### src/rtl/mmio_pkg.sv
// Shared register offsets and the hex-to-segment map for the on-board I/O block.
// Segment patterns are active-low, ordered {g,f,e,d,c,b,a}.
package mmio_pkg;

    localparam logic [5:0] OFF_LED       = 6'h00;
    localparam logic [5:0] OFF_SW        = 6'h10;
    localparam logic [5:0] OFF_BTN_LVL   = 6'h20;
    localparam logic [5:0] OFF_BTN_PRESS = 6'h24;
    localparam logic [5:0] OFF_IRQ_MASK  = 6'h28;
    localparam logic [5:0] OFF_TUBE_VAL  = 6'h30;
    localparam logic [5:0] OFF_TUBE_MASK = 6'h34;
    localparam logic [5:0] OFF_TUBE_DP   = 6'h38;

    function automatic logic [6:0] hex7seg(input logic [3:0] nib);
        logic [6:0] lit;
        case (nib)
            4'h0: lit = 7'h3F;
            4'h1: lit = 7'h06;
            4'h2: lit = 7'h5B;
            4'h3: lit = 7'h4F;
            4'h4: lit = 7'h66;
            4'h5: lit = 7'h6D;
            4'h6: lit = 7'h7D;
            4'h7: lit = 7'h07;
            4'h8: lit = 7'h7F;
            4'h9: lit = 7'h6F;
            4'hA: lit = 7'h77;
            4'hB: lit = 7'h7C;
            4'hC: lit = 7'h39;
            4'hD: lit = 7'h5E;
            4'hE: lit = 7'h79;
            default: lit = 7'h71;
        endcase
        return ~lit;
    endfunction

endpackage

### src/rtl/mmio_debounce.sv
// One-button debouncer: 2-FF synchroniser, stability counter and accepted level.
// rise_o pulses in the same cycle the level register turns 0 -> 1.
module mmio_debounce #(
    parameter int DEBOUNCE_CYCLES = 20000
) (
    input  logic cpu_clk,
    input  logic rst,
    input  logic btn_i,
    output logic level_o,
    output logic rise_o
);
    localparam int CW = $clog2(DEBOUNCE_CYCLES);

    logic          sync1_q;
    logic          sync2_q;
    logic          level_q;
    logic [CW-1:0] cnt_q;
    logic          flip;

    // The DEBOUNCE_CYCLES-th consecutive disagreeing sample accepts the new level.
    assign flip = (sync2_q != level_q) && (cnt_q == CW'(DEBOUNCE_CYCLES - 1));

    always_ff @(posedge cpu_clk) begin
        if (!rst) begin
            sync1_q <= 1'b0;
            sync2_q <= 1'b0;
            level_q <= 1'b0;
            cnt_q   <= '0;
        end else begin
            sync1_q <= btn_i;
            sync2_q <= sync1_q;
            if ((sync2_q == level_q) || flip) begin
                cnt_q <= '0;
            end else begin
                cnt_q <= cnt_q + 1'b1;
            end
            if (flip) begin
                level_q <= ~level_q;
            end
        end
    end

    assign level_o = level_q;
    assign rise_o  = flip & ~level_q;

endmodule

### src/rtl/mmio_io_ctrl.sv
// MMIO slave for LEDs, switches, debounced buttons and a scanned 7-segment display.
// Optional button interrupt (irq port, IRQ_MASK register) is built when MMIO_BTN_IRQ_EN is defined.
module mmio_io_ctrl
    import mmio_pkg::*;
#(
    parameter logic [31:0] BASE_ADDR       = 32'h10000C60,
    parameter int          LED_W           = 24,
    parameter int          SW_W            = 24,
    parameter int          BTN_N           = 5,
    parameter int          TUBE_DIGITS     = 8,
    parameter int          REFRESH_DIV     = 100000,
    parameter int          DEBOUNCE_CYCLES = 20000
) (
    input  logic             cpu_clk,
    input  logic             rst,
    input  logic [31:0]      addr,
    input  logic [31:0]      write_data,
    input  logic             wea,
    input  logic             mode,
    output logic [31:0]      read_data,
    input  logic [BTN_N-1:0] buttons,
    input  logic [SW_W-1:0]  switches,
    output logic [LED_W-1:0] led,
    output logic [7:0]       tube_en,
    output logic [7:0]       tube_seg
`ifdef MMIO_BTN_IRQ_EN
    ,
    output logic             irq
`endif
);
    localparam int DIV_W = $clog2(REFRESH_DIV);

    logic [31:0]      off;
    logic             hit;
    logic             wr;
    logic [31:0]      rd_d;
    logic [31:0]      read_data_q;
    logic [LED_W-1:0] led_q;
    logic [SW_W-1:0]  sw1_q;
    logic [SW_W-1:0]  sw2_q;
    logic [31:0]      tube_val_q;
    logic [7:0]       tube_mask_q;
    logic [7:0]       tube_dp_q;
    logic [BTN_N-1:0] btn_lvl;
    logic [BTN_N-1:0] btn_rise;
    logic [BTN_N-1:0] press_q;
    logic [BTN_N-1:0] press_d;
    logic [DIV_W-1:0] div_q;
    logic [2:0]       idx_q;
    logic [3:0]       nib;
    logic [7:0]       seg_d;
    logic [7:0]       tube_en_q;
    logic [7:0]       tube_seg_q;
`ifdef MMIO_BTN_IRQ_EN
    logic [BTN_N-1:0] irq_mask_q;
    logic             irq_q;
`endif

    assign off = addr - BASE_ADDR;
    assign hit = (off < 32'h40) && (addr[1:0] == 2'b00);
    assign wr  = wea & mode & hit;

    for (genvar b = 0; b < BTN_N; b++) begin : g_btn
        mmio_debounce #(.DEBOUNCE_CYCLES(DEBOUNCE_CYCLES)) u_db (
            .cpu_clk (cpu_clk),
            .rst     (rst),
            .btn_i   (buttons[b]),
            .level_o (btn_lvl[b]),
            .rise_o  (btn_rise[b])
        );
    end

    always_comb begin
        rd_d = '0;
        if (hit) begin
            case (off[5:0])
                OFF_LED:       rd_d[LED_W-1:0] = led_q;
                OFF_SW:        rd_d[SW_W-1:0]  = sw2_q;
                OFF_BTN_LVL:   rd_d[BTN_N-1:0] = btn_lvl;
                OFF_BTN_PRESS: rd_d[BTN_N-1:0] = press_q;
`ifdef MMIO_BTN_IRQ_EN
                OFF_IRQ_MASK:  rd_d[BTN_N-1:0] = irq_mask_q;
`endif
                OFF_TUBE_VAL:  rd_d            = tube_val_q;
                OFF_TUBE_MASK: rd_d[7:0]       = tube_mask_q;
                OFF_TUBE_DP:   rd_d[7:0]       = tube_dp_q;
                default:       rd_d            = '0;
            endcase
        end
    end

    // A new rise wins over a W1C landing in the same cycle.
    always_comb begin
        press_d = press_q;
        if (wr && (off[5:0] == OFF_BTN_PRESS)) begin
            press_d = press_q & ~write_data[BTN_N-1:0];
        end
        press_d = press_d | btn_rise;
    end

    always_ff @(posedge cpu_clk) begin
        if (!rst) begin
            read_data_q <= '0;
            led_q       <= '0;
            sw1_q       <= '0;
            sw2_q       <= '0;
            tube_val_q  <= '0;
            tube_mask_q <= '0;
            tube_dp_q   <= '0;
            press_q     <= '0;
`ifdef MMIO_BTN_IRQ_EN
            irq_mask_q  <= '0;
            irq_q       <= 1'b0;
`endif
        end else begin
            read_data_q <= rd_d;
            sw1_q       <= switches;
            sw2_q       <= sw1_q;
            press_q     <= press_d;
`ifdef MMIO_BTN_IRQ_EN
            irq_q       <= |(press_q & irq_mask_q);
`endif
            if (wr) begin
                case (off[5:0])
                    OFF_LED:       led_q       <= write_data[LED_W-1:0];
`ifdef MMIO_BTN_IRQ_EN
                    OFF_IRQ_MASK:  irq_mask_q  <= write_data[BTN_N-1:0];
`endif
                    OFF_TUBE_VAL:  tube_val_q  <= write_data;
                    OFF_TUBE_MASK: tube_mask_q <= write_data[7:0];
                    OFF_TUBE_DP:   tube_dp_q   <= write_data[7:0];
                    default:       ;
                endcase
            end
        end
    end

    assign nib   = tube_val_q[{idx_q, 2'b00} +: 4];
    assign seg_d = tube_mask_q[idx_q] ? 8'hFF : {~tube_dp_q[idx_q], hex7seg(nib)};

    // Outputs are loaded only at slot start so a register write never glitches a lit digit.
    always_ff @(posedge cpu_clk) begin
        if (!rst) begin
            div_q      <= '0;
            idx_q      <= '0;
            tube_en_q  <= 8'hFF;
            tube_seg_q <= 8'hFF;
        end else begin
            if (div_q == '0) begin
                tube_en_q  <= ~(8'h01 << idx_q);
                tube_seg_q <= seg_d;
            end
            if (div_q == DIV_W'(REFRESH_DIV - 1)) begin
                div_q <= '0;
                idx_q <= (idx_q == 3'(TUBE_DIGITS - 1)) ? 3'd0 : idx_q + 3'd1;
            end else begin
                div_q <= div_q + 1'b1;
            end
        end
    end

    assign read_data = read_data_q;
    assign led       = led_q;
    assign tube_en   = tube_en_q;
    assign tube_seg  = tube_seg_q;
`ifdef MMIO_BTN_IRQ_EN
    assign irq       = irq_q;
`endif

endmodule

### config.mk
export PLATFORM = ihp-sg13g2
export DESIGN_NAME = mmio_io_ctrl
export DESIGN_NICKNAME = d
export VERILOG_FILES = /design/src/rtl/mmio_pkg.sv /design/src/rtl/mmio_debounce.sv /design/src/rtl/mmio_io_ctrl.sv
export SDC_FILE = /design/constraint.sdc
export NUM_CORES = 1
export LEC_CHECK = 0
export ABC_AREA = 1
export BUFFER_PORTS_ARGS = -buffer_cell sg13g2_buf_2
export CORE_MARGIN = 24
export CORE_UTILIZATION = 55
export DETAILED_ROUTE_END_ITERATION = 16
export PLACE_DENSITY = 0.79
export SLEW_MARGIN = 20
export SYNTH_ARGS = -nofsm -noshare
export SYNTH_HDL_FRONTEND = slang
export SYNTH_SLANG_ARGS = --single-unit
### constraint.sdc
create_clock -name cpu_clk -period 1.6 [get_ports cpu_clk]
set_input_delay 0.24 -clock cpu_clk [delete_from_list [all_inputs] [get_ports cpu_clk]]
set_output_delay 0.24 -clock cpu_clk [all_outputs]
set_load 0.05 [all_outputs]
==> flow_summary.ini, run 1 <==
[sta]
min_period_ps = 1525
timing.final.ws_setup_ps = 74.55
max_freq_mhz = 655.5
setup_tns_ps = 0
maxSlewHeadroom = 0.9027
worstMarginPinSlew_ps = 243.9
final.period_utilization = 0.9534
setup_viol = 0
finalClockSkew_ps = 8.516
finalHoldViolations = 0
hold_slack_ps = 80.98
drv_fanout = 0
slew_violations = 0

[yosys]
yosysUniqueCellTypes = 30
netlist_area_mm2 = 0.02288
yosysSeqAreaShare = 0.6060
synth-seq-cells = 283
netlist_instances = 1383
synth_top_flop_cell = dfrbpq_1
avgSynthCellArea_um2 = 16.54
synth_warnings = 1

[detailed_routing]
wire_per_inst_um = 23.62
vias = 10780
wirelength_um = 47000
drc = 0
detail-route-antenna-nets = 0
dr.pass1.iters = 5
drt_iter0_markers = 716
via_per_inst = 5.419

[hold_path]
hold_path.class = in -> reg

[floorplan]
initial_core_util = 0.5611
coreArea_mm2 = 0.04077
nWellTaps = 0
die_h_um = 252.0
dieArea_mm2 = 0.06348
rows = 53
num_io_pins = 169
fp.dieW_um = 252.0

[run]
drv_cap = 0

[place]
gp_congestion = 0.5619
post-place-ws_ps = -67.29
dpl_cell_area_mm2 = 0.02740
io_buffer_count = 168
hpwl_um = 37100

[setup_path]
critical-path-top-delay-family = simple AND/OR/NAND/NOR gates
path_max_fanout = 3
path_cells = nand2_2, nor3_2, nand4_1, buf_4, nor3_2, nand4_1, buf_1, buf_1, nor2_1, nor2_1, nor3_1
crit_path_start_kind = register
max_stage_delay_ps = 200
cp.arrival_ps = 1690
required_ps = 1760
crit_path_end_kind = register
critPathSlowestCell = dfrbpq_1
crit_buf_inv = 3
crit_type = reg -> reg

[power_and_ir_drop]
ir_drop_mv = 10.93
p_per_area_mw_per_mm2 = 550.9
leakage_nw = 885.7

[cells_and_area]
fillers = 1770
num-nets-final = 2084
fin_area_mm2 = 0.02975
final_common_cell = tiehi
final_layout_size_suffix_gt1_frac = 0.1648
syn_to_final_growth_pct = 30.04
antenna_cells = 0
layout_common_cells = tiehi (283), dfrbpq_1 (282), inv_1 (189)

[clocking]
cts_root_buf = buf_8
insertion_delay_ps = 310
cts_tree = built
cts-buffers-inserted = 45
htreeDepth = 3
clock-sinks = 283
clockBufferDepth = 3
path_clk_slew_ps = 20
cts_hold_buffers = 0

[run_status]
status = finished clean

[grt]
grt_overflow = 0
grt_pass1_vias = 10420
antenna_found_initial = 0
grt_max_degree = 9
grt_pass1_wl_um = 70820
grt_usage = 0.09585
[what timing repair did]
| action | CTS | global route |
|---|---|---|
| setup endpoints to repair | 0 | 18 |
| gates resized for setup | 0 | 18 |
| setup buffers | 0 | 29 |
[routing by layer]
layer	vias up	wire length, µm	track usage
Metal4	6	1865	0.001041
Metal3	326	19330	0.1416
Metal1	5679	-	-
Metal2	4772	25760	0.2528
Metal5	-	37	0
[cell families after synthesis]
kind of cell,Yosys count,synth area share
simple gates,568,0.2094
other cells,1,0.0003172
buf+inv,252,0.06709
flops,283,0.6060
xor+xnor,5,0.003172
compound gates,274,0.1141
[cell usage after synthesis (7+ instances only)]
cell | count | area, µm²
nor2b_2 | 18 | 228.6
nand4_1 | 16 | 174.2
nor4_1 | 11 | 119.8
nor3_1 | 87 | 789.3
nor2b_1 | 22 | 199.6
buf_2 | 18 | 163.3
a22oi_1 | 39 | 423.1
nand3_1 | 31 | 281.2
o21ai_1 | 101 | 916.3
inv_1 | 192 | 1045
a21oi_1 | 124 | 1125
nor2_1 | 143 | 1038
buf_1 | 35 | 254.0
a221oi_1 | 10 | 145.2
nand2_2 | 14 | 152.4
nand2_1 | 192 | 1393
nor3_2 | 9 | 147.0
dfrbpq_1 | 283 | 13860
and2_1 | 7 | 63.50
[worst reg2reg max path, stage delays in order (launching register included)]
cell and delay, ps:
dfrbpq_1 200, nand2_2 80, nor3_2 130, nand4_1 150, buf_4 110, nor3_2 90
nand4_1 180, buf_1 110, buf_1 70, nor2_1 90, nor2_1 60, nor3_1 100
[report_power, final]
part / internal [mW] / total [mW] / switching, mW
Sequential: 9.68 / 9.71 / 0.0288
Combinational: 0.155 / 0.513 / 0.358
Clock: 4.12 / 6.17 / 2.05
[flip-flops by register name, indices dropped and copies added, names as in the netlist, 17 cells and up]
register          flops
sw1_q                24
g_btn.u_db.cnt_q     75
read_data            32
sw2_q                24
tube_val_q           32
led                  24
div_q                17
[per-stage QoR]
stage / power, mW / util / std cells
after floorplan: 10.06 / - / 1665
after global placement: 10.27 / 0.6720 / 1911
after detailed placement: 10.27 / 0.6720 / 1911
after CTS: 16.42 / 0.7229 / 1961
after global routing: 16.75 / 0.7297 / 1990
final: 16.39 / 0.7297 / 1990
[final timing paths]
path                                           start              endpoint  slack (ps)  cells after the start
worst max-delay path             div_q[0]$_SDFF_PP0_  div_q[14]$_SDFF_PP0_          70                     11
worst min-delay path                    switches[11]  sw1_q[11]$_SDFF_PN0_          80                      3
worst max register to register   div_q[0]$_SDFF_PP0_  div_q[14]$_SDFF_PP0_          70                     11
worst min register to register  sw1_q[21]$_SDFF_PN0_  sw2_q[21]$_SDFF_PN0_         250                      2
[layout make-up]
class                           instances  area, µm²  area share
Sequential cell                       283      13870      0.4660
Multi-Input combinational cell        847       7519      0.2527
Timing Repair Buffer                  331       3163      0.1063
Clock buffer                           50       2072     0.06964
Tie cell                              283       2054     0.06903
Inverter                              196       1080     0.03629
(Power assumes the default switching activity.)
==> run 2: changes to the inputs <==
==> constraint.sdc (replaced) <==
create_clock -name cpu_clk -period 1.6 [get_ports cpu_clk]
set_input_delay 0.16 -clock cpu_clk [delete_from_list [all_inputs] [get_ports cpu_clk]]
set_output_delay 0.16 -clock cpu_clk [all_outputs]
set_load 0.05 [all_outputs]
==> run 2 against run 1 <==
  * Register-to-register slack improved by 20 ps
  * Sequential power is essentially flat
  * Critical path depth up 1
  * Non-clock buffer count increased by 19
  * Critical endpoint is now tube_seg[2]$_SDFFE_PN1P_
  * Worst hold slack worse by 54 ps
  * Global-route usage increased by 0.57 points
  * Combinational power up 9.9%
  * Clock-buffer cell count stayed put
==> flow_summary.ini, run 2 (synthesized netlist as in run 1, its figures left out) <==
[run_status]
status = finished clean

[detailed_routing]
wire_per_inst_um = 24.45
dr.pass1.iters = 5
drt_iter0_markers = 660
wirelength_um = 49110
via_per_inst = 5.474
detail-route-antenna-nets = 0
vias = 11000
drc = 0

[clocking]
insertion_delay_ps = 310
cts_root_buf = buf_8
clock-sinks = 283
clockBufferDepth = 3
cts-buffers-inserted = 45
path_clk_slew_ps = 30
htreeDepth = 3
cts_tree = built

[sta]
max_freq_mhz = 662.4
slew_violations = 0
hold_slack_ps = 26.57
maxSlewHeadroom = 0.8362
drv_fanout = 0
finalClockSkew_ps = 5.352
rsz0062_at_grt = yes
setup_viol = 0
final.period_utilization = 0.9436
worstMarginPinSlew_ps = 410.7
min_period_ps = 1510
finalHoldViolations = 0

[floorplan]
die_h_um = 252.0
num_io_pins = 169
initial_core_util = 0.5611
nWellTaps = 0
dieArea_mm2 = 0.06348
rows = 53
coreArea_mm2 = 0.04077
fp.dieW_um = 252.0

[place]
dpl_cell_area_mm2 = 0.02725
hpwl_um = 37620
io_buffer_count = 168
gp_congestion = 0.5618

[power_and_ir_drop]
power_frac_seq = 0.589
combPwrFrac = 0.034
p_per_area_mw_per_mm2 = 549.0
clkPwrFrac = 0.377
netSwitchingPower_mw = 2.489
p_sw_frac = 0.1511
leakage_nw = 872.2
p_int_mw = 13.99
ir_drop_mv = 17.96

[cells_and_area]
final_common_cell = tiehi
fillers = 1750
antenna_cells = 0
fin_area_mm2 = 0.03001
final_layout_size_suffix_gt1_frac = 0.1638
layout_common_cells = tiehi (283), dfrbpq_1 (281), buf_2 (195)
max_flop_register = g_btn.u_db.cnt_q
largest_register_ffs = 75
syn_to_final_growth_pct = 31.17
num-nets-final = 2103

[setup_path]
critical-path-top-delay-family = simple AND/OR/NAND/NOR gates
max_stage_delay_ps = 190
crit_type = reg -> reg
path_max_fanout = 6
critPathSlowestCell = dfrbpq_2
required_ps = 1770
cpMostUsedCell = o21ai_1
r2r_setup_slack_ps = 90
cp.arrival_ps = 1680
crit_buf_inv = 3
crit_path_start_kind = register
crit_path_end_kind = register
path_cells = buf_8, nand2_2, buf_1, o21ai_1, nor3_1, nand2_1, nand2_2, buf_2, nand2_1, o21ai_1, a21oi_1, o21ai_1

[grt]
grt_usage = 0.1015
grt_pass1_wl_um = 74330
antenna_found_initial = 0
grt_max_degree = 9
grt_pass1_vias = 10590
grt_overflow = 0

[hold_path]
hold_path.class = in -> reg

[run]
drv_cap = 0
run 2: layer usage:
layer	wire, µm	GRT usage
Metal2	26640	0.2692
Metal4	2981	0.007842
Metal5	10	0
Metal3	19480	0.1437
run 2: stage by stage:
stage / util / worst slack (ps) / total power, mW / TNS, ps / std cells
after global routing: 0.7360 / -43.82 / 16.83 / -135.5 / 2009
final: 0.7360 / 90.28 / 16.47 / 0 / 2009
after floorplan: - / 279.1 / 10.06 / 0 / 1665
after CTS: 0.7294 / 8.887 / 16.49 / 0 / 1986
after detailed placement: 0.6684 / -140.1 / 10.28 / -2727 / 1910
after global placement: 0.6681 / -44.58 / 10.27 / -514.7 / 1908
run 2: worst min-delay path: stages:
cell	delay, ps
buf_2	60
inv_1	30
a21oi_1	50
run 2: path summary, 6_finish.rpt:
check,startpoint,to,cells past startpoint
hold reg to reg,sw1_q[20]$_SDFF_PN0_,sw2_q[20]$_SDFF_PN0_,2
setup reg to reg,idx_q[0]$_SDFFE_PN0P_,tube_seg[2]$_SDFFE_PN1P_,12
hold / removal,write_data[26],tube_val_q[26]$_SDFFE_PN0P_,3
setup / recovery,idx_q[0]$_SDFFE_PN0P_,tube_seg[2]$_SDFFE_PN1P_,12
run 2: layout make-up:
class	instances	area, µm²	share of cell area
clock buffer	50	2072	0.06904
tie	283	2054	0.06844
timing repair buffer	350	3420	0.1140
sequential	283	13870	0.4621
multi-input combinational	847	7515	0.2504
inverter	196	1081	0.03603
run 2: power groups by stage:
stage          sequential [mW]  combinational [mW]  clock, mW
2_1_floorplan             9.84               0.223          0
3_3_place_gp              9.78               0.488          0
3_5_place_dp              9.78               0.498          0
4_1_cts                   9.70               0.540       6.25
5_1_grt                   9.71               0.626       6.49
6_report                  9.71               0.564       6.20
run 2: repair_timing:
action,CTS,global route
gates resized for setup,1,21
setup buffers,2,20
endpoints found under the setup margin,1,18
pin swaps,0,11
hold endpoints to repair,24,3
hold buffers,24,3
gates cloned,0,0
==> run 3: changes to the inputs <==
--- a/config.mk
+++ b/config.mk
@@ -11,6 +11,7 @@
 export CORE_UTILIZATION = 55
 export DETAILED_ROUTE_END_ITERATION = 16
 export PLACE_DENSITY = 0.79
+export REMOVE_ABC_BUFFERS = 1
 export SLEW_MARGIN = 20
 export SYNTH_ARGS = -nofsm -noshare
 export SYNTH_HDL_FRONTEND = slang
==> run 3 against run 2 <==
  * Die area is the same
  * Global-route usage shrank 0.63 points
  * Sequential cell count stayed put
  * Final area barely moved
==> flow_summary.ini, run 3 (synthesized netlist as in run 1, its figures left out) <==
[run_status]
status = finished clean

[cells_and_area]
max_flop_register = g_btn.u_db.cnt_q
utilization = 0.7361
final_common_cell = tiehi
final_layout_size_suffix_gt1_frac = 0.1633
syn_to_final_growth_pct = 31.18
largest_register_ffs = 75
antenna_cells = 0
final_cells = 2002
num-nets-final = 2096
fin_area_mm2 = 0.03001
layout_common_cells = tiehi (283), dfrbpq_1 (282), inv_1 (188), buf_2 (188), nand2_1 (181)

[floorplan]
coreArea_mm2 = 0.04077
dieArea_mm2 = 0.06348
fp.dieW_um = 252.0
nWellTaps = 0
rows = 53
die_h_um = 252.0
num_io_pins = 169
initial_core_util = 0.5611

[clocking]
cts_tree = built
path_clk_slew_ps = 30
cts-buffers-inserted = 45
clockBufferDepth = 3
insertion_delay_ps = 310
htreeDepth = 3
clock-sinks = 283
cts_root_buf = buf_8

[sta]
final.period_utilization = 0.9544
max_freq_mhz = 654.8
finalClockSkew_ps = 8.248
worstMarginPinSlew_ps = 294.9
slew_violations = 0
maxSlewHeadroom = 0.8824
finalHoldViolations = 0
drv_fanout = 0
setup_viol = 0
min_period_ps = 1527

[setup_path]
path_cells = nand2_2, nor2b_2, nand2_1, nor2b_2, nand2_2, nor2b_2, nand2_2, nor2b_2, nand3_1, buf_1, nor2_1, nor2_1, nor3_1
required_ps = 1760
crit_path_end_kind = register
path_max_fanout = 4
crit_type = reg -> reg
max_stage_delay_ps = 200
crit_path_start_kind = register
cp.arrival_ps = 1680
critPathSlowestCell = dfrbpq_1
cpMostUsedCell = nor2b_2

[grt]
grt_usage = 0.09528
grt_pass1_wl_um = 70610
grt_max_degree = 9
grt_pass1_vias = 10620
grt_overflow = 0
antenna_found_initial = 0

[detailed_routing]
drc = 0
via_per_inst = 5.314
wl_metal4_um = 1929
detail-route-antenna-nets = 0
drt_iter0_markers = 610
wirelength_um = 46480
dr.pass1.iters = 5
metal3WireLength_um = 18490
vias = 10640
wire_per_inst_um = 23.22
wl_metal2_um = 26060

[power_and_ir_drop]
leakage_nw = 872.6
ir_drop_mv = 9.905
p_per_area_mw_per_mm2 = 546.9
finalPower_mw = 16.42

[place]
dpl_cell_area_mm2 = 0.02718
gp_congestion = 0.5308
io_buffer_count = 168
hpwl_um = 36180
place_inst = 1895

[run]
drv_cap = 0

[hold_path]
hold_path.class = in -> reg
==> run 3: cell count changes in the layout (fill, tap and decap cells not counted), moves of 3 or more <==
| cell | previous run | this run |
|---|---|---|
| buf_1 | 108 | 101 |
| buf_2 | 195 | 188 |
| buf_4 | 5 | 8 |
| dlygate4sd3_1 | 27 | 31 |
| nand2_1 | 185 | 181 |
| nand2_2 | 21 | 25 |
==> run 3: metrics by stage <==
step	TNS, ps	hold slack [ps]	setup slack, ps
after floorplan	-13120	225.4	-235.6
after global placement	-213.1	243.3	-25.39
after detailed placement	-1955	246.7	-183.5
after CTS	0	4.920	2.254
after global routing	-224.3	2.903	-78.76
final	0	24.30	72.93
==> run 3: repair_timing <==
action,4_1_cts,5_1_grt
hold endpoints to repair,29,2
setup buffers,0,26
hold buffers,29,2
setup endpoints to repair,0,21
gates resized for setup,0,20
==> run 3: cell type report <==
type / instances / area, µm²
Tie cell: 283 / 2054
Fill cell: 1765 / 10760
Sequential cell: 283 / 13870
Clock buffer: 50 / 2072
Timing Repair Buffer: 343 / 3415
Inverter: 196 / 1081
Multi-Input combinational cell: 847 / 7526
==> run 3: path summary, 6_finish.rpt <==
path,start,to,slack [ps],depth (start not counted)
setup / recovery,g_btn[1].u_db.cnt_q[0]$_SDFF_PP0_,g_btn[1].u_db.cnt_q[12]$_SDFF_PP0_,70,13
hold / removal,buttons[0],g_btn[0].u_db.sync1_q$_SDFF_PN0_,20,3
setup reg to reg,g_btn[1].u_db.cnt_q[0]$_SDFF_PP0_,g_btn[1].u_db.cnt_q[12]$_SDFF_PP0_,70,13
hold reg to reg,sw1_q[22]$_SDFF_PN0_,sw2_q[22]$_SDFF_PN0_,250,2
==> run 3: where the power goes <==
part           total (mW)  switching (mW)  internal, mW
Sequential           9.71          0.0294          9.68
Clock                6.16            2.04          4.12
Combinational       0.554           0.360         0.194
==> run 3: worst max-delay path: cells and delay by family, from the launching register on <==
kind,cells,cell delay [ps]
buffers and inverters,1,110
flip-flops,1,200
AND/OR/NAND/NOR,12,1060
==> run 3: routing by layer <==
layer | vias up | global-route usage | part of all wire
Metal2 | 4614 | 0.2534 | 0.56
Metal4 | 2 | 0.001943 | 0.041
Metal5 | - | 0 | 0.000043
Metal3 | 312 | 0.1385 | 0.40
Metal1 | 5711 | - | -
